This run uses the IHP SG13G2 PDK with a modified .lib file. The gates' delay, capacitance and power values were changed, so the results differ from those of the original IHP SG13G2. The other PDK files (.lef, .gds, wire RC) are unchanged.

## src/rtl/rtc_pkg.sv

```systemverilog
// Shared widths, field limits and calendar helpers for the RTC calendar counter.
package rtc_pkg;

  localparam int YEAR_W  = 15;
  localparam int MONTH_W = 4;
  localparam int DAY_W   = 5;
  localparam int WEEK_W  = 4;
  localparam int HMS_W   = 6;

  localparam int SEC_MAX   = 59;
  localparam int MIN_MAX   = 59;
  localparam int HOUR_MAX  = 23;
  localparam int MONTH_MAX = 12;
  localparam int WEEK_MAX  = 6;

  // 2000-01-01 fell on a Saturday (0 = Sunday).
  localparam int RST_WEEK = 6;

  // Gregorian leap-year rule.
  function automatic logic is_leap(input logic [YEAR_W-1:0] y);
    return ((y[1:0] == 2'd0) && ((y % 15'd100) != 15'd0)) || ((y % 15'd400) == 15'd0);
  endfunction

endpackage

```

## src/rtl/rtc_days_in_month.sv

```systemverilog
// Combinational month-length lookup; February follows the leap-year rule.
module rtc_days_in_month
  import rtc_pkg::*;
(
  input  logic [MONTH_W-1:0] month,
  input  logic [YEAR_W-1:0]  year,
  output logic [DAY_W-1:0]   days
);

  // Month length; out-of-range months fall back to 31 (callers sanitise first).
  always_comb begin
    days = 5'd31;
    case (month)
      4'd4, 4'd6, 4'd9, 4'd11: days = 5'd30;
      4'd2:                    days = is_leap(year) ? 5'd29 : 5'd28;
      default:                 days = 5'd31;
    endcase
  end

endmodule

```

## src/rtl/rtc_calendar_counter.sv

```systemverilog
// Free-running calendar clock: loads a sanitised set time, then advances it
// once per CLK_HZ clock cycles with a full sec->year carry cascade.
module rtc_calendar_counter
  import rtc_pkg::*;
#(
  parameter int CLK_HZ   = 100_000_000,
  parameter int RST_YEAR = 2000
) (
  input  logic               clk,
  input  logic               rst_n,
  input  logic               load,
  input  logic               run,
  input  logic [YEAR_W-1:0]  year_d,
  input  logic [MONTH_W-1:0] month_d,
  input  logic [DAY_W-1:0]   day_d,
  input  logic [WEEK_W-1:0]  week_d,
  input  logic [HMS_W-1:0]   hour_d,
  input  logic [HMS_W-1:0]   min_d,
  input  logic [HMS_W-1:0]   sec_d,
  output logic [YEAR_W-1:0]  year,
  output logic [MONTH_W-1:0] month,
  output logic [DAY_W-1:0]   day,
  output logic [WEEK_W-1:0]  week,
  output logic [HMS_W-1:0]   hour,
  output logic [HMS_W-1:0]   min,
  output logic [HMS_W-1:0]   sec,
  output logic               sec_tick
);

  localparam int              PS_W  = (CLK_HZ > 1) ? $clog2(CLK_HZ) : 1;
  localparam logic [PS_W-1:0] PS_TC = PS_W'(CLK_HZ - 1);

  logic [PS_W-1:0]    r_ps;
  logic [YEAR_W-1:0]  r_year;
  logic [MONTH_W-1:0] r_month;
  logic [DAY_W-1:0]   r_day;
  logic [WEEK_W-1:0]  r_week;
  logic [HMS_W-1:0]   r_hour;
  logic [HMS_W-1:0]   r_min;
  logic [HMS_W-1:0]   r_sec;
  logic               r_tick;

  logic               w_event;
  logic [DAY_W-1:0]   w_dim_cur;
  logic [DAY_W-1:0]   w_dim_ld;

  logic [MONTH_W-1:0] w_ld_month;
  logic [DAY_W-1:0]   w_ld_day;
  logic [WEEK_W-1:0]  w_ld_week;
  logic [HMS_W-1:0]   w_ld_hour;
  logic [HMS_W-1:0]   w_ld_min;
  logic [HMS_W-1:0]   w_ld_sec;

  logic               w_sec_c, w_min_c, w_hour_c, w_day_c, w_mon_c;
  logic [YEAR_W-1:0]  w_nx_year;
  logic [MONTH_W-1:0] w_nx_month;
  logic [DAY_W-1:0]   w_nx_day;
  logic [WEEK_W-1:0]  w_nx_week;
  logic [HMS_W-1:0]   w_nx_hour;
  logic [HMS_W-1:0]   w_nx_min;
  logic [HMS_W-1:0]   w_nx_sec;

  // Month length for the running date (drives the day carry).
  rtc_days_in_month u_dim_cur (
    .month (r_month),
    .year  (r_year),
    .days  (w_dim_cur)
  );

  // Month length for the incoming set date (drives the day clamp).
  rtc_days_in_month u_dim_ld (
    .month (w_ld_month),
    .year  (year_d),
    .days  (w_dim_ld)
  );

  assign w_event = run && (r_ps == PS_TC);

  // Clamp the set month into 1..12 before it selects the month length.
  always_comb begin
    w_ld_month = month_d;
    if (month_d == '0)                          w_ld_month = MONTH_W'(1);
    else if (month_d > MONTH_W'(MONTH_MAX))     w_ld_month = MONTH_W'(MONTH_MAX);
  end

  // Clamp day and time-of-day fields; an illegal weekday restarts at Sunday.
  always_comb begin
    w_ld_day  = day_d;
    w_ld_week = week_d;
    w_ld_hour = hour_d;
    w_ld_min  = min_d;
    w_ld_sec  = sec_d;
    if (day_d == '0)                       w_ld_day  = DAY_W'(1);
    else if (day_d > w_dim_ld)             w_ld_day  = w_dim_ld;
    if (week_d > WEEK_W'(WEEK_MAX))        w_ld_week = '0;
    if (hour_d > HMS_W'(HOUR_MAX))         w_ld_hour = HMS_W'(HOUR_MAX);
    if (min_d > HMS_W'(MIN_MAX))           w_ld_min  = HMS_W'(MIN_MAX);
    if (sec_d > HMS_W'(SEC_MAX))           w_ld_sec  = HMS_W'(SEC_MAX);
  end

  // Carry chain: each field rolls over only when every lower field rolls over.
  assign w_sec_c  = (r_sec >= HMS_W'(SEC_MAX));
  assign w_min_c  = w_sec_c  && (r_min  >= HMS_W'(MIN_MAX));
  assign w_hour_c = w_min_c  && (r_hour >= HMS_W'(HOUR_MAX));
  assign w_day_c  = w_hour_c && (r_day  >= w_dim_cur);
  assign w_mon_c  = w_day_c  && (r_month >= MONTH_W'(MONTH_MAX));

  assign w_nx_sec   = w_sec_c  ? '0 : r_sec + HMS_W'(1);
  assign w_nx_min   = w_min_c  ? '0 : (w_sec_c ? r_min + HMS_W'(1) : r_min);
  assign w_nx_hour  = w_hour_c ? '0 : (w_min_c ? r_hour + HMS_W'(1) : r_hour);
  assign w_nx_week  = !w_hour_c ? r_week :
                      ((r_week >= WEEK_W'(WEEK_MAX)) ? '0 : r_week + WEEK_W'(1));
  assign w_nx_day   = w_day_c  ? DAY_W'(1) : (w_hour_c ? r_day + DAY_W'(1) : r_day);
  assign w_nx_month = w_mon_c  ? MONTH_W'(1) : (w_day_c ? r_month + MONTH_W'(1) : r_month);
  // Year rolls 32767 -> 0 through natural 15-bit overflow.
  assign w_nx_year  = w_mon_c  ? r_year + YEAR_W'(1) : r_year;

  // Prescaler and calendar state; a load overrides (and swallows) a same-cycle advance.
  always_ff @(posedge clk or negedge rst_n) begin
    if (!rst_n) begin
      r_ps    <= '0;
      r_year  <= YEAR_W'(RST_YEAR);
      r_month <= MONTH_W'(1);
      r_day   <= DAY_W'(1);
      r_week  <= WEEK_W'(RST_WEEK);
      r_hour  <= '0;
      r_min   <= '0;
      r_sec   <= '0;
      r_tick  <= 1'b0;
    end else if (load) begin
      r_ps    <= '0;
      r_year  <= year_d;
      r_month <= w_ld_month;
      r_day   <= w_ld_day;
      r_week  <= w_ld_week;
      r_hour  <= w_ld_hour;
      r_min   <= w_ld_min;
      r_sec   <= w_ld_sec;
      r_tick  <= 1'b0;
    end else begin
      r_tick <= w_event;
      if (run) r_ps <= w_event ? '0 : r_ps + PS_W'(1);
      if (w_event) begin
        r_year  <= w_nx_year;
        r_month <= w_nx_month;
        r_day   <= w_nx_day;
        r_week  <= w_nx_week;
        r_hour  <= w_nx_hour;
        r_min   <= w_nx_min;
        r_sec   <= w_nx_sec;
      end
    end
  end

  assign year     = r_year;
  assign month    = r_month;
  assign day      = r_day;
  assign week     = r_week;
  assign hour     = r_hour;
  assign min      = r_min;
  assign sec      = r_sec;
  assign sec_tick = r_tick;

endmodule

```

## config.mk

```make
export PLATFORM = ihp-sg13g2
export DESIGN_NAME = rtc_calendar_counter
export DESIGN_NICKNAME = d
export VERILOG_FILES = /design/src/rtl/rtc_pkg.sv /design/src/rtl/rtc_days_in_month.sv /design/src/rtl/rtc_calendar_counter.sv
export SDC_FILE = /design/constraint.sdc
export NUM_CORES = 1
export LEC_CHECK = 0
export BUFFER_PORTS_ARGS = -buffer_cell sg13g2_buf_1
export CELL_PAD_IN_SITES_DETAIL_PLACEMENT = 1
export CELL_PAD_IN_SITES_GLOBAL_PLACEMENT = 2
export CORE_MARGIN = 35
export CORE_UTILIZATION = 40
export CTS_CLUSTER_DIAMETER = 120
export DETAILED_ROUTE_END_ITERATION = 10
export HOLD_SLACK_MARGIN = 0.12
export LIB_FILES = /design/modified/sg13g2_stdcell_typ_1p20V_25C.lib
export PLACE_DENSITY = 0.92
export SLEW_MARGIN = 20
export SYNTH_ARGS = -nofsm -noshare
export SYNTH_HDL_FRONTEND = slang
export SYNTH_SLANG_ARGS = --single-unit
export TNS_END_PERCENT = 5
```

## constraint.sdc

```tcl
create_clock -name clk -period 4.65 [get_ports clk]
set_input_delay 0.465 -clock clk [delete_from_list [all_inputs] [get_ports clk]]
set_output_delay 0.465 -clock clk [all_outputs]
set_load 0.05 [all_outputs]
```

## ihp-sg13g2_excerpts/config.mk

```make
# From ihp-sg13g2/config.mk (excerpt)
# The design's config.mk overrides what is set with ?=.
export DONT_USE_CELLS += \
sg13g2_lgcp_1 \
sg13g2_sighold \
sg13g2_slgcp_1 \
sg13g2_dfrbp_2
export MIN_ROUTING_LAYER    ?= Metal2
export MAX_ROUTING_LAYER    ?= Metal5
```

## ihp-sg13g2_excerpts/tech.lef

```lef
# From ihp-sg13g2/lef/sg13g2_tech.lef (excerpt)
LAYER Metal2
  TYPE ROUTING ;
  DIRECTION VERTICAL ;
  PITCH 0.48 ;
  WIDTH 0.20 ;
END Metal2
LAYER Metal3
  TYPE ROUTING ;
  DIRECTION HORIZONTAL ;
  PITCH 0.42 ;
  WIDTH 0.20 ;
END Metal3
LAYER Metal4
  TYPE ROUTING ;
  DIRECTION VERTICAL ;
  PITCH 0.48 ;
  WIDTH 0.20 ;
END Metal4
LAYER Metal5
  TYPE ROUTING ;
  DIRECTION HORIZONTAL ;
  PITCH 0.42 ;
  WIDTH 0.20 ;
END Metal5
# From ihp-sg13g2/lef/sg13g2_stdcell.lef (excerpt)
SITE CoreSite
  CLASS CORE ;
  SIZE 0.48 BY 3.78 ;
END CoreSite
```

## ihp-sg13g2_excerpts/setRC.tcl

```tcl
# From ihp-sg13g2/setRC.tcl (excerpt)
# kohm/um and pF/um, for estimates until the routed wires are extracted.
set_layer_rc -layer Metal2 -resistance 2.53519E-03 -capacitance 1.69121E-04
set_layer_rc -layer Metal3 -resistance 1.54329E-03 -capacitance 1.82832E-04
set_layer_rc -layer Metal4 -resistance 6.31424E-04 -capacitance 1.66454E-04
set_layer_rc -layer Metal5 -resistance 6.84051E-04 -capacitance 8.57431E-05
set_wire_rc -signal -resistance 2.07259E-03 -capacitance 1.73072E-04
set_wire_rc -clock -resistance 2.48603E-03 -capacitance 1.44812E-04
```

## ihp-sg13g2_excerpts/modified/cells.lib

```liberty
/* modified .lib: these are not the original PDK's values */
/* An excerpt, not the whole library; the values are the modified ones that the flow read. Cells:
   for some kinds of gate, the type with the most total area after synthesis (run 1). Some cells of
   the worst setup path after synthesis (run 1) are included. Some of that path's arcs have their
   delay table, with only the index points near the path's slews and loads. Where several tables fit
   an arc's edges, the slowest sets its delay; tables that set no delay on this path are left out.
   The other tables are samples, cut to their first index points. Everything else is left out. */
/* /design/modified/sg13g2_stdcell_typ_1p20V_25C.lib (modified) */
library (sg13g2_stdcell_typ_1p20V_25C) {
  delay_model : table_lookup;
  capacitive_load_unit (1,pf);
  leakage_power_unit : "1pW";
  time_unit : "1ns";
  voltage_unit : "1V";
  input_threshold_pct_fall : 50;
  input_threshold_pct_rise : 50;
  nom_voltage : 1.2;
  output_threshold_pct_fall : 50;
  output_threshold_pct_rise : 50;
  slew_lower_threshold_pct_fall : 20;
  slew_lower_threshold_pct_rise : 20;
  slew_upper_threshold_pct_fall : 80;
  slew_upper_threshold_pct_rise : 80;
  power_lut_template (POWER_7x7ds1) {
    variable_1 : input_transition_time;
    variable_2 : total_output_net_capacitance;
  }
  lu_table_template (TIMING_DELAY_7x7ds1) {
    variable_1 : input_net_transition;
    variable_2 : total_output_net_capacitance;
  }
  power_lut_template (passive_POWER_7x1ds1) {
    variable_1 : input_transition_time;
  }
  cell (sg13g2_a21oi_1) {
    area : 9.072;
    cell_leakage_power : 67.5414;
    pin (Y) {
      direction : "output";
      function : "!((A1*A2)+B1)";
      internal_power () {
        related_pin : "B1";
        rise_power (POWER_7x7ds1) {
          index_1 ("0.0186, 0.0966");
          index_2 ("0.001, 0.0234");
          values ( \
            "0.00138901, 0.00166615", \
            "0.00135219, 0.00151201" \
          );
        }
      }
    }
    pin (A1) {
      direction : "input";
      capacitance : 0.002381;
    }
    pin (A2) {
      direction : "input";
      capacitance : 0.0024091;
    }
    pin (B1) {
      direction : "input";
      capacitance : 0.00227385;
    }
  }
  cell (sg13g2_a221oi_1) {
    area : 14.5152;
    pin (Y) {
      direction : "output";
      function : "!((A1*A2)+(B1*B2)+C1)";
      timing () {
        related_pin : "A1";
        timing_sense : negative_unate;
        timing_type : combinational;
        when : "(A2 * B1 * !B2 * !C1)";
        cell_rise (TIMING_DELAY_7x7ds1) {
          index_1 ("0.0186, 0.0966");
          index_2 ("0.001, 0.0234");
          values ( \
            "0.0662098, 0.190557", \
            "0.0837849, 0.209436" \
          );
        }
      }
    }
    pin (A1) {
      direction : "input";
      capacitance : 0.00234357;
    }
    pin (A2) {
      direction : "input";
      capacitance : 0.00237195;
    }
    pin (B1) {
      direction : "input";
      capacitance : 0.00231038;
    }
    pin (B2) {
      direction : "input";
      capacitance : 0.00238627;
    }
    pin (C1) {
      direction : "input";
      capacitance : 0.00225616;
    }
  }
  cell (sg13g2_and2_1) {
    area : 9.072;
    cell_leakage_power : 141.738;
    pin (X) {
      direction : "output";
      function : "(A*B)";
    }
    pin (A) {
      direction : "input";
      capacitance : 0.00249171;
    }
    pin (B) {
      direction : "input";
      capacitance : 0.0024854;
    }
  }
  cell (sg13g2_and3_1) {
    area : 12.7008;
    pin (X) {
      direction : "output";
      function : "(A*B*C)";
      timing () {
        related_pin : "A";
        timing_sense : positive_unate;
        timing_type : combinational;
        cell_fall (TIMING_DELAY_7x7ds1) {
          index_1 ("0.0966, 0.174, 0.3294");
          index_2 ("0.001, 0.0234, 0.039");
          values ( \
            "0.0684333, 0.110554, 0.135828", \
            "0.0844574, 0.127776, 0.153143", \
            "0.10662, 0.153125, 0.178561" \
          );
        }
      }
    }
    pin (A) {
      direction : "input";
      capacitance : 0.00248501;
    }
    pin (B) {
      direction : "input";
      capacitance : 0.00246412;
    }
    pin (C) {
      direction : "input";
      capacitance : 0.00247203;
    }
  }
  cell (sg13g2_buf_1) {
    area : 7.2576;
    cell_leakage_power : 58.468;
    pin (X) {
      direction : "output";
      function : "A";
    }
    pin (A) {
      direction : "input";
      capacitance : 0.00230866;
    }
  }
  cell (sg13g2_buf_2) {
    area : 9.072;
    pin (X) {
      direction : "output";
      function : "A";
      timing () {
        related_pin : "A";
        timing_sense : positive_unate;
        timing_type : combinational;
        cell_fall (TIMING_DELAY_7x7ds1) {
          index_1 ("0.0186, 0.0966, 0.174");
          index_2 ("0.001, 0.0468");
          values ( \
            "0.0610477, 0.122568", \
            "0.0973287, 0.160149", \
            "0.121182, 0.185907" \
          );
        }
      }
    }
    pin (A) {
      direction : "input";
      capacitance : 0.00267165;
    }
  }
  cell (sg13g2_dfrbpq_1) {
    area : 48.9888;
    cell_leakage_power : 245.048;
    pin (Q) {
      direction : "output";
      function : "IQ";
      timing () {
        related_pin : "CLK";
        timing_sense : non_unate;
        timing_type : rising_edge;
        cell_rise (TIMING_DELAY_7x7ds1) {
          index_1 ("0.0186, 0.0966");
          index_2 ("0.001, 0.0234, 0.039");
          values ( \
            "0.0875347, 0.124071, 0.148328", \
            "0.108574, 0.145433, 0.169755" \
          );
        }
      }
    }
    pin (CLK) {
      direction : "input";
      capacitance : 0.00229883;
      internal_power () {
        rise_power (passive_POWER_7x1ds1) {
          index_1 ("0.0186, 0.0966");
          values ( \
            "0.00640714, 0.00618309" \
          );
        }
      }
    }
    pin (D) {
      direction : "input";
      capacitance : 0.00117828;
    }
    pin (RESET_B) {
      direction : "input";
      capacitance : 0.00422193;
    }
    ff (IQ,IQN) {
      clear : "RESET_B'";
      clocked_on : "CLK";
      next_state : "D";
    }
  }
  cell (sg13g2_inv_1) {
    area : 5.4432;
    cell_leakage_power : 36.5419;
    pin (Y) {
      direction : "output";
      function : "!(A)";
      timing () {
        related_pin : "A";
        timing_sense : negative_unate;
        timing_type : combinational;
        cell_rise (TIMING_DELAY_7x7ds1) {
          index_1 ("0.0186, 0.0966");
          index_2 ("0.001, 0.0234");
          values ( \
            "0.0148066, 0.0611258", \
            "0.02868, 0.0917129" \
          );
        }
      }
    }
    pin (A) {
      direction : "input";
      capacitance : 0.0031542;
    }
  }
  cell (sg13g2_mux2_1) {
    area : 18.144;
    cell_leakage_power : 216.778;
    pin (X) {
      direction : "output";
      function : "(!S*A0)+(S*A1)";
      timing () {
        related_pin : "S";
        timing_sense : positive_unate;
        timing_type : combinational;
        when : "(!A0 * A1)";
        cell_fall (TIMING_DELAY_7x7ds1) {
          index_1 ("0.0186, 0.0966");
          index_2 ("0.001, 0.0234");
          values ( \
            "0.0974079, 0.156693", \
            "0.124848, 0.184338" \
          );
        }
      }
    }
    pin (A0) {
      direction : "input";
      capacitance : 0.00208541;
    }
    pin (A1) {
      direction : "input";
      capacitance : 0.00216346;
    }
    pin (S) {
      direction : "input";
      capacitance : 0.00378773;
    }
  }
  cell (sg13g2_nand2_1) {
    area : 7.2576;
    cell_leakage_power : 64.9965;
    pin (Y) {
      direction : "output";
      function : "!(A*B)";
    }
    pin (A) {
      direction : "input";
      capacitance : 0.00300137;
    }
    pin (B) {
      direction : "input";
      capacitance : 0.00309724;
    }
  }
  cell (sg13g2_nand3_1) {
    area : 9.072;
    pin (Y) {
      direction : "output";
      function : "!(A*B*C)";
      timing () {
        related_pin : "B";
        timing_sense : negative_unate;
        timing_type : combinational;
        cell_fall (TIMING_DELAY_7x7ds1) {
          index_1 ("0.0186, 0.0966, 0.174");
          index_2 ("0.001, 0.0234");
          values ( \
            "0.0415855, 0.147142", \
            "0.0618547, 0.173991", \
            "0.0752208, 0.198597" \
          );
        }
      }
    }
    pin (A) {
      direction : "input";
      capacitance : 0.00299496;
    }
    pin (B) {
      direction : "input";
      capacitance : 0.00312987;
    }
    pin (C) {
      direction : "input";
      capacitance : 0.00309834;
    }
  }
  cell (sg13g2_nor2_1) {
    area : 7.2576;
    cell_leakage_power : 78.7773;
    pin (Y) {
      direction : "output";
      function : "!(A+B)";
    }
    pin (A) {
      direction : "input";
      capacitance : 0.00237173;
    }
    pin (B) {
      direction : "input";
      capacitance : 0.00227687;
    }
  }
  cell (sg13g2_nor2b_1) {
    area : 9.072;
    pin (Y) {
      direction : "output";
      function : "!(A+!B_N)";
      timing () {
        related_pin : "B_N";
        timing_sense : positive_unate;
        timing_type : combinational;
        cell_fall (TIMING_DELAY_7x7ds1) {
          index_1 ("0.0186, 0.0966");
          index_2 ("0.001, 0.0234");
          values ( \
            "0.0341786, 0.065493", \
            "0.0535478, 0.0855471" \
          );
        }
      }
    }
    pin (A) {
      direction : "input";
      capacitance : 0.00228031;
    }
    pin (B_N) {
      direction : "input";
      capacitance : 0.00176743;
    }
  }
  cell (sg13g2_o21ai_1) {
    area : 9.072;
    cell_leakage_power : 83.5824;
    pin (Y) {
      direction : "output";
      function : "!((A1+A2)*B1)";
      timing () {
        related_pin : "A2";
        timing_sense : negative_unate;
        timing_type : combinational;
        cell_rise (TIMING_DELAY_7x7ds1) {
          index_1 ("0.0186, 0.0966, 0.174");
          index_2 ("0.001, 0.0234");
          values ( \
            "0.0350903, 0.129818", \
            "0.0527384, 0.151195", \
            "0.0651252, 0.172077" \
          );
        }
      }
      internal_power () {
        related_pin : "B1";
        rise_power (POWER_7x7ds1) {
          index_1 ("0.0186, 0.0966, 0.174");
          index_2 ("0.001, 0.0234");
          values ( \
            "0.000949377, 0.00123727", \
            "0.000863401, 0.00110496", \
            "0.000946523, 0.00102387" \
          );
        }
      }
    }
    pin (A1) {
      direction : "input";
      capacitance : 0.00374242;
    }
    pin (A2) {
      direction : "input";
      capacitance : 0.00370807;
    }
    pin (B1) {
      direction : "input";
      capacitance : 0.00356269;
    }
  }
  cell (sg13g2_or2_1) {
    area : 9.072;
    cell_leakage_power : 68.937;
    pin (X) {
      direction : "output";
      function : "(A+B)";
      timing () {
        related_pin : "B";
        timing_sense : positive_unate;
        timing_type : combinational;
        cell_rise (TIMING_DELAY_7x7ds1) {
          index_1 ("0.0186, 0.0966");
          index_2 ("0.001, 0.0234");
          values ( \
            "0.039143, 0.088362", \
            "0.0647734, 0.114515" \
          );
        }
      }
    }
    pin (A) {
      direction : "input";
      capacitance : 0.00195031;
    }
    pin (B) {
      direction : "input";
      capacitance : 0.00181472;
    }
  }
  cell (sg13g2_tielo) {
    area : 7.2576;
    cell_leakage_power : 50.3278;
    pin (L_LO) {
      direction : "output";
      function : "0";
    }
  }
  cell (sg13g2_xnor2_1) {
    area : 14.5152;
    cell_leakage_power : 138.285;
    pin (Y) {
      direction : "output";
      function : "!(A^B)";
      timing () {
        related_pin : "A";
        timing_sense : non_unate;
        timing_type : combinational;
        cell_rise (TIMING_DELAY_7x7ds1) {
          index_1 ("0.0186, 0.0966, 0.174");
          index_2 ("0.001, 0.0234");
          values ( \
            "0.0391652, 0.134219", \
            "0.0589952, 0.15738", \
            "0.071314, 0.177384" \
          );
        }
      }
    }
    pin (A) {
      direction : "input";
      capacitance : 0.00567801;
    }
    pin (B) {
      direction : "input";
      capacitance : 0.00513919;
    }
  }
}
```

# results with the modified .lib
# --- Word level (Yosys, flattened, before mapping) ---
# Cells that the tools add are included.
word_totals:
  reg_bits: 74
  out_inout_bits: 47
op_classes:
  addsub: 8
  n_div: 4
  order_cmp: 12
  n_eq_ne: 11
  n_mux: 42
  reduce_logical: 33
op_table:
  columns: ["op", "n"]
  rows:
  - ["$mux 6", 14]
  - ["$mux 27", 3]
  - ["$mux 15", 3]
  - ["$mux 4", 11]
  - ["$logic_not 15->1", 2]
  - ["$mod 15x7->15 const B", 2]
  - ["$mod 15x9->15 const B", 2]
  - ["$mux 5", 6]
  - ["$reduce_bool 15->1", 2]
  - ["$add 27x1->27 const B", 1]
  - ["$eq 27x27->1 const B", 1]
  - ["$pmux 5 s2", 2]
  - ["$add 6x1->6 const B", 3]
  - ["$eq 4x3->1 const B", 4]
  - ["$eq 4x4->1 const B", 4]
  - ["$add 15x1->15 const B", 1]
  - ["$ge 6x6->1 const B", 2]
  - ["$gt 6x6->1 const B", 2]
  - ["$reduce_and 2->1", 6]
  - ["$reduce_bool 3->1", 4]
  - ["$add 4x1->4 const B", 2]
  - ["$eq 4x2->1 const B", 2]
  - ["$reduce_bool 2->1", 4]
  - ["$reduce_or 4->1", 2]
  - ["other kinds (15)", 25]

# --- Longest topological paths before layout ---
# Gate-level depths: netlist (run 1).
logic_depth:
  depth_word: 12
  mapped_depth: 27

# --- By module ---
# A second synthesis (run 1) with hierarchy kept.
unflattened:
  cells_unflattened: 1144
  area_unflattened_um2: 14328.7
modules_own_cells:
  columns: ["mod", "instances", "cells_per_inst", "area_each_um2", "seq_area_each_um2"]
  rows:
  - ["rtc_calendar_counter", 1, 532, 8012.0, 3576.2]
  - ["rtc_days_in_month", 2, 306, 3158.4, 0.0]

# --- Worst setup path before layout (run 1) ---
# No wires, ideal clock.
synth_path:
  path_type: "input -> register"
  startpoint: "input year_d[10]"
  endpoint: "register r_day[0], in the netlist day[0]"
  t_arrival_ns: 2.477
  t_required_ns: 4.583
  setup_slack_ns: 2.107
  path_stages: 26
  cell_sequence: "buf_4 or2_1 buf_2 nand3_1 a221oi_1 nand2b_1 buf_4 nor2b_1 a221oi_1 buf_4 a21o_1 buf_2 and4_1 buf_4 nand3_1 and3_1 buf_2 o21ai_1 nand4_1 buf_2 mux2_1 a22oi_1 nand4_1 mux2_1 a21o_1 a22oi_1"
synth_between:
  elab_chain_cells: 10
  elab_cells_between_ends: 12
synth_lines:
  columns: ["item", "line_no", "source"]
  rows:
  - ["start, declared", "rtc_calendar_counter.sv:13", "input logic [YEAR_W-1:0] year_d,"]
  - ["$mod 15x7->15", "rtc_pkg.sv:21", "return ((y[1:0] == 2'd0) && ((y % 15'd100) != 15'd0)) || ((y % 15'd400) == 15'd0);"]
  - ["$reduce_bool 15->1", "rtc_pkg.sv:21", null]
  - ["$logic_and 1x1->1", "rtc_pkg.sv:21", null]
  - ["$logic_or 1x1->1 (*)", "rtc_pkg.sv:21", null]
  - ["$mux 1 (*)", "rtc_days_in_month.sv:15", "4'd2: days = is_leap(year) ? 5'd29 : 5'd28;"]
  - ["$pmux 5 s2 (*)", "rtc_days_in_month.sv:13", "case (month)"]
  - ["$gt 5x5->1", "rtc_calendar_counter.sv:94", "else if (day_d > w_dim_ld) w_ld_day = w_dim_ld;"]
  - ["$mux 5 (*)", "rtc_calendar_counter.sv:94", null]
  - ["$mux 5 (*)", "rtc_calendar_counter.sv:93", "if (day_d == '0) w_ld_day = DAY_W'(1);"]
  - ["$mux 5 (*)", "rtc_calendar_counter.sv:130", "end else if (load) begin"]
  - ["end signal, assigned", "rtc_calendar_counter.sv:134", "r_day <= w_ld_day;"]
  - ["end signal, assigned", "rtc_calendar_counter.sv:146", "r_day <= w_nx_day;"]
  - ["end, declared", "rtc_calendar_counter.sv:36", "logic [DAY_W-1:0] r_day;"]
# Every way passes the cells marked *; elsewhere a longest branch is shown, timed or not.
# A chain may end at the register's enable or synchronous reset.

# --- Final worst setup path (run 1) ---
layout_path:
  startpoint: "register r_year[14], in the netlist year[14]"
  endpoint: "register r_year[10], in the netlist year[10]"
layout_between:
  elab_chain_cells: 11
  elab_cells_between_ends: 13
layout_lines:
  columns: ["item", "line_no", "source"]
  rows:
  - ["start, declared", "rtc_calendar_counter.sv:34", "logic [YEAR_W-1:0] r_year;"]
  - ["start signal, assigned", "rtc_calendar_counter.sv:122", "r_year <= YEAR_W'(RST_YEAR);"]
  - ["start signal, assigned", "rtc_calendar_counter.sv:132", "r_year <= year_d;"]
  - ["start signal, assigned", "rtc_calendar_counter.sv:144", "r_year <= w_nx_year;"]
  - ["$mod 15x7->15", "rtc_pkg.sv:21", null]
  - ["$reduce_bool 15->1", "rtc_pkg.sv:21", null]
  - ["$logic_and 1x1->1", "rtc_pkg.sv:21", null]
  - ["$logic_or 1x1->1 (*)", "rtc_pkg.sv:21", null]
  - ["$mux 1 (*)", "rtc_days_in_month.sv:15", null]
  - ["$pmux 5 s2 (*)", "rtc_days_in_month.sv:13", null]
  - ["$ge 5x5->1 (*)", "rtc_calendar_counter.sv:105", "assign w_day_c = w_hour_c && (r_day >= w_dim_cur);"]
  - ["$logic_and 1x1->1 (*)", "rtc_calendar_counter.sv:105", null]
  - ["$logic_and 1x1->1 (*)", "rtc_calendar_counter.sv:106", "assign w_mon_c = w_day_c && (r_month >= MONTH_W'(MONTH_MAX));"]
  - ["$reduce_bool 2->1 (no source line) (*)", null, null]
  - ["$reduce_and 2->1 (no source line) (*)", null, null]
# Marks and branches as above.

# --- The excerpt's cells in the synthesized netlist (run 1) ---
synth_cells_by_type:
  columns: ["lib_cell", "n", "total_area_um2"]
  rows:
  - ["dfrbpq_1", 73, 3576.2]
  - ["o21ai_1", 132, 1197.5]
  - ["a21oi_1", 99, 898.1]
  - ["nand2_1", 111, 805.6]
  - ["nor2_1", 104, 754.8]
  - ["nand3_1", 51, 462.7]
  - ["buf_1", 61, 442.7]
  - ["a221oi_1", 26, 377.4]
  - ["and2_1", 40, 362.9]
  - ["mux2_1", 19, 344.7]
  - ["inv_1", 60, 326.6]
  - ["xnor2_1", 20, 290.3]
  - ["buf_2", 27, 244.9]
  - ["and3_1", 15, 190.5]
  - ["nor2b_1", 20, 181.4]
  - ["or2_1", 15, 136.1]
  - ["tielo", 1, 7.3]
  - ["types not in the excerpt (17)", 272, 3230.1]
  - ["total", 1146, 13829.8]

# --- Slew, load and delay along the worst setup path after synthesis (run 1) ---
# No wires, ideal clock.
synth_path_start:
  path_type: "input -> register"
  port_arrival_ns: 0.4650
synth_arcs:
  columns: ["lib_cell", "pins", "edges", "in_slew_ns", "fanout", "output_load_pF", "arc_delay_ns", "t_out_ns"]
  rows:
  - ["buf_4", "A to X", "rise to rise", 0.0000, 7, 0.0182, 0.0749, 0.5399]
  - ["or2_1", "B to X", "rise to rise", 0.0348, 1, 0.0027, 0.0482, 0.5882]
  - ["buf_2", "A to X", "rise to rise", 0.0169, 5, 0.0158, 0.0778, 0.6660]
  - ["nand3_1", "B to Y", "rise to fall", 0.0436, 2, 0.0048, 0.0662, 0.7321]
  - ["a221oi_1", "A1 to Y", "fall to rise", 0.0527, 1, 0.0033, 0.0866, 0.8187]
  - ["nand2b_1", "B to Y", "rise to fall", 0.0688, 1, 0.0036, 0.0506, 0.8693]
  - ["buf_4", "A to X", "fall to fall", 0.0319, 8, 0.0193, 0.0815, 0.9508]
  - ["nor2b_1", "B_N to Y", "fall to fall", 0.0301, 1, 0.0023, 0.0389, 0.9897]
  - ["a221oi_1", "A2 to Y", "fall to rise", 0.0128, 1, 0.0039, 0.0884, 1.0781]
  - ["buf_4", "A to X", "rise to rise", 0.0740, 9, 0.0267, 0.1217, 1.1998]
  - ["a21o_1", "A2 to X", "rise to rise", 0.0455, 1, 0.0027, 0.0630, 1.2627]
  - ["buf_2", "A to X", "rise to rise", 0.0172, 4, 0.0115, 0.0714, 1.3342]
  - ["[2 not listed]", null, null, null, null, null, null, null]
  - ["nand3_1", "C to Y", "rise to fall", 0.0405, 5, 0.0128, 0.1063, 1.6487]
  - ["and3_1", "A to X", "fall to fall", 0.1036, 1, 0.0026, 0.0730, 1.7217]
  - ["buf_2", "A to X", "fall to fall", 0.0164, 5, 0.0148, 0.0785, 1.8002]
  - ["o21ai_1", "A2 to Y", "fall to rise", 0.0356, 1, 0.0033, 0.0486, 1.8488]
  - ["nand4_1", "C to Y", "rise to fall", 0.0428, 1, 0.0026, 0.0781, 1.9269]
  - ["buf_2", "A to X", "fall to fall", 0.0570, 7, 0.0261, 0.1130, 2.0399]
  - ["mux2_1", "S to X", "fall to fall", 0.0528, 1, 0.0023, 0.1129, 2.1528]
  - ["a22oi_1", "B1 to Y", "fall to rise", 0.0312, 1, 0.0032, 0.0467, 2.1994]
  - ["nand4_1", "D to Y", "rise to fall", 0.0429, 1, 0.0020, 0.0776, 2.2770]
  - ["mux2_1", "A0 to X", "fall to fall", 0.0497, 1, 0.0022, 0.1023, 2.3793]
  - ["a21o_1", "A1 to X", "fall to fall", 0.0302, 1, 0.0023, 0.0621, 2.4414]
  - ["a22oi_1", "B1 to Y", "fall to rise", 0.0159, 1, 0.0012, 0.0353, 2.4767]
synth_capture:
  t_arrival_ns: 2.4767
  t_required_ns: 4.5832
  setup_slack_ns: 2.1065

# results with the modified .lib
==> results.tsv, run 1 <==
metric	value	unit
cts repair resizes	0	
Register Area	3580	um2
synth top area cells	dfrbpq_1 (26%), o21ai_1 (8.7%), a21oi_1 (6.5%)	
num ports	97	
min Tclk post-route	2980	ps
PwrDens	123	nW/um2
Max stage delay on crit path	250	ps
Setup violations, final	0	
worst slew pin tran	320	ps
largest net degree at the start of global routing	17	
Routability Congestion	0.505	
die width	256	um
first-pass GRT wire length	54300	um
placed instance count	1198	
Cell variety after synth	34	
Setup WS post-layout	1670	ps
worst-skew pair later-pin latency	300	ps
Remaining DRCs	0	
I/O Buffers	95	
CTS tree	built	
Overflow after GRT	0	
largest area contributor in the netlist	dfrbpq_1	
Placeable Area	33700	um2
number of DRC markers in iteration 0	469	
die height	256	um
slowest library cell on the worst path	a221oi_1	
status	finished, violations left	
Startpoint Class	register	
post-synth top area share	25.9	%
initial core utilization	41.0	%
Antenna diodes	0	
Peak VDD IR	2.98	mV
Crit Path Category	register to register	
worst-path fanout max	8	
Final Cell Area	14700	um2
Hold Vio Cnt, Final	0	
RSZ-0062 raised after global routing	no	
Cell Count, Final, Fillers Out	1222	
post-synthesis sequential area ratio	25.9	%
Max-slew headroom	87.2	%
footprint of the multi-input gates	8800	um2
final setup TNS	0	ps
CTS Hold Bufs	0	
dpl ws	1650	ps
max-cap violation count	0	
mapped cell area	13800	um2
dpl cell area	13900	um2
max-fanout violation count	1	
row count	48	
clock skew	8.18	ps
Root Driver	buf_8	
number of global-route vias before repair	8361	
Final Max Slew Viols	0	
violated checks	max-fanout violations	
# Taps	0	
average wire per standard cell	28.0	um
Clock Sinks	73	
gr usage total	6.81	%
commonest non-fill, non-tap cells in the layout	buf_1 (171), o21ai_1 (132), nand2_1 (111)	
crit-path cells	buf_1 > buf_1 > nand2b_1 > a21oi_1 > a221oi_1 > nand3_1 > mux2_2 > a221oi_1 > o21ai_1 > a221oi_1 > mux2_1 > buf_1 > or3_1 > nand3_1 > mux2_1 > nand4_1 > a221oi_1 > buf_1 > nand3_1 > xnor2_1 > o21ai_1	
Yosys reg bits	73	
share of layout cells above drive strength 1	1.88	%
cell count after synthesis	1146	
post-CTS setup repair buffer count	0	
die area	65500	um2
via/cell ratio	6.66	
Layout area overhead	6.31	%
clk buf depth	2	
YS warnings	1	
DRT Pass-1 Iters	5	
Final #Nets	1267	
period utilisation layout	64.1	%
Overall Power	1.81	mW
H-tree depth	4	
Mapped Nets	1196	
CP Data Required Time	4870	ps
Worst-path clk slew	30	ps
# fillers	2561	
CTS Buf Count	17	
DRT Wirelength	34200	um
Worst Path Arrival	3200	ps
Setup crit end kind	register	
initial antenna violation count	0	
synthesized area per cell	12.1	um2
DR vias	8142	
Fmax	0.336	GHz
Min Hold Slack	166	ps
LEAKAGE	936	nW
dpl hpwl	27700	um
Hold WC Path Type	register to register	
most common cell after layout, fill and taps aside	buf_1	
Final ANT Viol Nets	0	
Layout Utilization	43.6	%
==> metal layers <==
layer | wire length, um | share of wire, % | up-vias | GRT usage, %
Metal2 | 19400 | 57 | 3782 | 17.8
Metal4 | 974 | 2.8 | 0 | 0.0845
Metal5 | 0 | 0 | - | 0
Metal3 | 13900 | 41 | 164 | 10.1
Metal1 | - | - | 4196 | -
==> kinds of logic after synthesis <==
family / Yosys count / synth area share [%]
mux: 20 / 2.64
compound gates: 338 / 24.9
simple gates: 511 / 32.9
buf+inv: 172 / 10.4
flops: 73 / 25.9
xor+xnor: 31 / 3.25
other cells: 1 / 0.0525
==> layout make-up <==
| cell class | count | area share (%) |
|---|---|---|
| clock buffers | 24 | 5.44 |
| inverters | 60 | 2.22 |
| multi-input cells | 900 | 59.9 |
| flip-flops and latches | 73 | 24.3 |
| tie cells | 1 | 0.0494 |
| repair buffers | 164 | 8.09 |
==> path summary, 6_finish.rpt <==
check                         start        to  slack, ps  cells after the start
max                        year[14]  year[10]       1670                     21
min in group asynchronous     rst_n    min[2]        420                      1
max in group asynchronous     rst_n  r_ps[22]       3510                      4
min                        r_ps[13]  r_ps[13]        170                      1
max reg2reg                year[14]  year[10]       1670                     21
min reg2reg                r_ps[13]  r_ps[13]        170                      1
==> worst max-delay path, delay by kind of cell (launching register included) <==
family	cells	cell delay, ps
AOI/OAI and AO/OA	7	950
buffers and inverters	4	640
and+or+nand+nor	6	630
muxes	3	460
DFF	1	130
xor gates and xnor gates	1	80
==> power breakdown <==
part           internal [mW]  total [mW]  switching [mW]
logic                  0.204       0.746           0.542
registers              0.524       0.565          0.0419
clock network          0.292       0.499           0.206
total                   1.02        1.81           0.789
==> synthesized netlist by cell type <==
cell type / n
or3_1: 8
buf_2: 27
nor3_1: 41
o21ai_1: 132
tielo: 1
buf_4: 15
nand4_1: 29
inv_1: 60
a21o_1: 43
a21oi_2: 2
mux2_1: 19
nor2_1: 104
nand3_1: 51
xnor2_1: 20
nand2_1: 111
nand3b_1: 13
nand2b_2: 2
a221oi_1: 26
dfrbpq_1: 73
nand2b_1: 34
a21oi_1: 99
or2_1: 15
nor2b_1: 20
nor2_2: 1
buf_8: 9
nor4_1: 11
buf_1: 61
and2_1: 40
and4_1: 7
and3_1: 15
or4_1: 9
a22oi_1: 36
mux2_2: 1
xor2_1: 11
==> sequential cells by signal, indices dropped and copies added (netlist names) <==
signal and cells:
hour 6, month 4, sec 6, day 5, min 6, sec_tick 1
year 15, r_ps 27, week 3
(Power assumes the default switching activity.)
==> run 2: changes to the inputs <==
- ABC_AREA: not set -> 1
- CORE_UTILIZATION: 40 -> 32
- PLACE_DENSITY: 0.92 -> 0.81
- clock period: 4.65 -> 2.7 ns (I/O delays scaled with it)
# results with the modified .lib
==> results.tsv, run 2 <==
metric	value	unit
period utilisation layout	83.6	%
Placeable Area	34900	um2
clock skew	3.81	ps
Worst Hold Launch	min_d[4]	
DR vias	6233	
share of layout cells above drive strength 1	14.2	%
RSZ-0062 raised after global routing	no	
initial core utilization	32.7	%
gr usage total	5.60	%
Worst Path Arrival	2490	ps
cells on worst reg2reg path	41	
row count	49	
number of flip-flops in the largest register	27	
Layout area overhead	13.9	%
status	finished, violations left	
Fmax	0.443	GHz
reg2reg start	year[14]	
max-fanout violation count	1	
Overflow after GRT	0	
Mapped Nets	1007	
largest area contributor in the netlist	dfrbpq_1	
worst slew pin tran	276	ps
initial antenna violation count	0	
Final Max Slew Viols	0	
Clock Sinks	73	
synth top area cells	dfrbpq_1 (31%), nor2_1 (13%), inv_1 (7.5%)	
cell count after synthesis	957	
hold path endpoint	min[4]	
synthesized area per cell	11.9	um2
# Taps	0	
Crit Path Category	register to register	
number of DRC markers in iteration 0	221	
Worst path top cell family by delay	simple AND/OR/NAND/NOR gates	
DRT Pass-1 Iters	4	
slowest library cell on the worst path	buf_1	
die area	67000	um2
Most Frequent Cell on Critical Path	nor2_2	
Post-synth top flop	dfrbpq_1	
Worst-path clk slew	30	ps
most common cell in the netlist	nor2_1	
Peak VDD IR	3.75	mV
worst-skew pair later-pin latency	300	ps
H-tree depth	4	
mapped cell area	11400	um2
Min-Delay Path Depth	3	
Yosys reg bits	73	
max-cap violation count	0	
Max-slew headroom	89.0	%
Startpoint Class	register	
Hold Vio Cnt, Final	0	
Final ANT Viol Nets	0	
min Tclk post-route	2260	ps
Setup violations, final	0	
YS warnings	1	
crit path buf inv count	3	
CTS tree	built	
most flop-heavy register	r_ps	
die height	259	um
Setup crit end kind	register	
Antenna diodes	0	
Root Driver	buf_8	
Final #Nets	1137	
worst-path fanout max	8	
largest net degree at the start of global routing	17	
clk buf depth	2	
Worst R2R Setup Slack	440	ps
Reg-to-Reg End	year[13]	
CP Data Required Time	2930	ps
Remaining DRCs	0	
num ports	97	
cts repair resizes	0	
Hold WC Path Type	input pin to register	
violated checks	max-fanout violations	
most common cell after layout, fill and taps aside	nor2_1	
commonest non-fill, non-tap cells in the layout	nor2_1 (208), inv_1 (158), buf_1 (137)	
Routability Congestion	0.513	
average wire per standard cell	25.5	um
I/O Buffers	95	
post-synth top area share	31.3	%
post-synthesis sequential area ratio	31.3	%
first-pass GRT wire length	44200	um
dpl hpwl	23200	um
CTS Buf Count	17	
number of global-route vias before repair	6684	
die width	259	um
top cells by count, synth	nor2_1 (208), inv_1 (158), nor3_1 (80)	
Layout Utilization	37.2	%
via/cell ratio	5.71	
Cell variety after synth	34	
final setup TNS	0	ps
LEAKAGE	1110	nW
Max stage delay on crit path	220	ps
DRT Wirelength	27800	um
PwrDens	278	nW/um2
run 2: cell count changes after synthesis, moves of 38 or more:
cell	change
o21ai_1	-122
nor2_1	+104
inv_1	+98
nand2_1	-69
nor2_2	+58
buf_1	-40
nand3_1	-40
nor3_1	+39
and2_1	-38
run 2: logic make-up after synthesis:
family                 count (synthesis)  share of synthesized area (%)
flip-flops                            73                           31.3
other                                  1                         0.0636
XOR/XNOR                              22                           2.80
AO/OA/AOI/OAI                        153                           14.5
AND/OR/NAND/NOR                      516                           40.7
buffers and inverters                192                           10.5
run 2: what timing repair did:
item / in CTS / in global routing
setup buffers: 0 / 0
hold buffers: 8 / 0
endpoints found under the hold margin: 7 / 0
setup endpoints to repair: 0 / 0
run 2: power by group:
part           switching (mW)  internal, mW  total, mW
Clock                   0.387         0.503      0.891
Sequential             0.0942         0.923       1.02
Combinational            1.23         0.475       1.70
run 2: worst max path at each step:
stage / from / to / slack (ps) / cells after the start
CTS: year[14] / year[13] / 400 / 41
detailed placement: year_d[14] / day[0] / 280 / 49
global placement: year_d[14] / day[1] / 390 / 50
floorplan: year[11] / year[13] / 730 / 40
global route: year[14] / year[13] / 130 / 42
finish: year[14] / year[13] / 440 / 41
run 2: final cells by class:
cell class	instances	area (um2)
tie cells	1	7.26
fillers	2709	21900
inverters	165	914
repair buffers	138	1070
flip-flops and latches	73	3580
clock buffers	24	800
multi-input cells	691	6630
run 2: stage by stage:
step	instance area (um2)	hold slack [ps]	setup WS (ps)	power, mW	std cells
2_1_floorplan	11400	149	733	2.31	957
3_3_place_gp	12100	150	392	2.70	1060
3_5_place_dp	12100	153	277	2.75	1060
4_1_cts	13000	120	401	3.67	1092
5_1_grt	13000	123	130	3.95	1092
6_report	13000	141	443	3.61	1092
run 2: worst min-delay path, stage by stage:
cell,delay (ps)
buf_1,60
a22oi_1,50
a21oi_1,30
run 2: per-layer routing:
| layer | vias to the layer above | global-route usage (%) | wire, um |
|---|---|---|---|
| Metal1 | 3395 | - | - |
| Metal2 | 2795 | 14.5 | 15800 |
| Metal3 | 43 | 8.47 | 11700 |
| Metal4 | 0 | 0 | 271 |
| Metal5 | - | 0 | 0 |
==> run 3: changes to the inputs <==
- CORE_UTILIZATION: 32 -> 36
- PLACE_DENSITY: 0.81 -> 0.86
- clock period: 2.7 -> 2.3 ns (I/O delays scaled with it)
# results with the modified .lib
==> results.tsv, run 3 (synthesis gave the netlist of run 2 again) <==
metric	value	unit
Worst Hold Launch	sec_d[0]	
Cell Count, Final, Fillers Out	1126	
Layout area overhead	18.5	%
DR vias	6390	
# Taps	0	
Setup WS post-layout	205	ps
CTS Buf Count	17	
number of DRC markers in iteration 0	307	
Placeable Area	30900	um2
Min Hold Slack	133	ps
DRT Wirelength	27900	um
Comb pwr share	48.5	%
final setup TNS	0	ps
most common cell after layout, fill and taps aside	nor2_1	
die width	248	um
share of layout cells above drive strength 1	15.5	%
Hold Vio Cnt, Final	0	
crit path launch	year[10]	
Final ANT Viol Nets	0	
Psw	2.04	mW
Overflow after GRT	0	
Startpoint Class	register	
die area	61500	um2
Root Driver	buf_8	
commonest non-fill, non-tap cells in the layout	nor2_1 (207), inv_1 (157), buf_1 (151)	
most flop-heavy register	r_ps	
largest net degree at the start of global routing	17	
DRT Pass-1 Iters	4	
dpl cell area	12100	um2
Max stage delay on crit path	110	ps
CTS tree	built	
number of flip-flops in the largest register	27	
Clock Sinks	73	
dpl hpwl	22700	um
Fmax	0.477	GHz
min Tclk post-route	2100	ps
Final Max Slew Viols	0	
initial core utilization	37.0	%
Final #Nets	1171	
switch share	47.2	%
Reg power frac	27.7	%
reg2reg start	year[10]	
status	finished, violations left	
Crit Path Category	register to register	
average wire per standard cell	24.7	um
die height	248	um
total internal power	2.28	mW
Routability Congestion	0.511	
I/O Buffers	95	
PwrDens	319	nW/um2
num ports	97	
max-fanout violation count	1	
slowest library cell on the worst path	dfrbpq_2	
period utilisation layout	91.1	%
Antenna diodes	0	
Peak VDD IR	16.6	mV
Most Frequent Cell on Critical Path	nor2_2	
Layout Utilization	43.8	%
WL Metal4	200	um
Setup violations, final	0	
worst-path fanout max	8	
Setup crit end kind	register	
row count	46	
Remaining DRCs	0	
clk buf depth	2	
violated checks	max-fanout violations	
worst slew pin tran	310	ps
WL Metal2	16000	um
dpl ws	-24.8	ps
H-tree depth	4	
number of global-route vias before repair	6890	
# fillers	2361	
via/cell ratio	5.67	
wire length on Metal3	11700	um
worst-skew pair later-pin latency	300	ps
Final Cell Area	13500	um2
CP Data Required Time	2540	ps
max layer used	Metal4	
Overall Power	4.32	mW
clock skew	4.51	ps
Hold WC Path Type	input pin to register	
max-cap violation count	0	
Max-slew headroom	87.6	%
first-pass GRT wire length	44200	um
initial antenna violation count	0	
gr usage total	6.04	%
Worst-path clk slew	30	ps
clock power share	23.8	%
Worst Path Arrival	2330	ps
placed instance count	1064	
LEAKAGE	862	nW
[run 3: per-layer routing]
metal / up-vias / track usage [%]
Metal1: 3467 / -
Metal2: 2887 / 15.5
Metal3: 36 / 9.24
Metal4: 0 / 0
Metal5: - / 0
[run 3: path summary, 6_finish.rpt]
| path | cells past startpoint | slack, ps | to |
|---|---|---|---|
| hold / removal | 5 | 130 | sec[0] |
| setup / recovery | 43 | 200 | year[3] |
| min in group asynchronous | 2 | 270 | week[1] |
| max in group asynchronous | 4 | 1540 | year[6] |
| hold reg to reg | 1 | 160 | hour[5] |
| setup reg to reg | 43 | 200 | year[3] |
[run 3: repair_timing]
action,4_1_cts,5_1_grt
resized for setup,0,18
setup buffers,0,18
hold endpoints to repair,19,0
setup endpoints to repair,0,19
hold buffers,20,0
[run 3: layout make-up]
cell class	count	area (um2)	area share, %
Multi-Input combinational cell	691	6660	49.3
Sequential cell	73	3580	26.5
Timing Repair Buffer	172	1550	11.5
Inverter	165	916	6.78
Clock buffer	24	800	5.92
Tie cell	1	7.26	0.0537
[run 3: power by group through the flow]
stage / Combinational, mW / Clock (mW) / Sequential (mW)
floorplan: 1.37 / 0 / 1.34
global placement: 1.96 / 0 / 1.20
detailed placement: 2.02 / 0 / 1.21
CTS: 2.04 / 1.05 / 1.20
global route: 2.42 / 1.10 / 1.22
finish: 2.10 / 1.03 / 1.20
[run 3: critical path: cells and delay by family (launching register included)]
family                 cells  cell delay (ps)
AOI/OAI and AO/OA          6              270
DFF                        1              110
and+or+nand+nor           30             1260
buffers and inverters      7              370
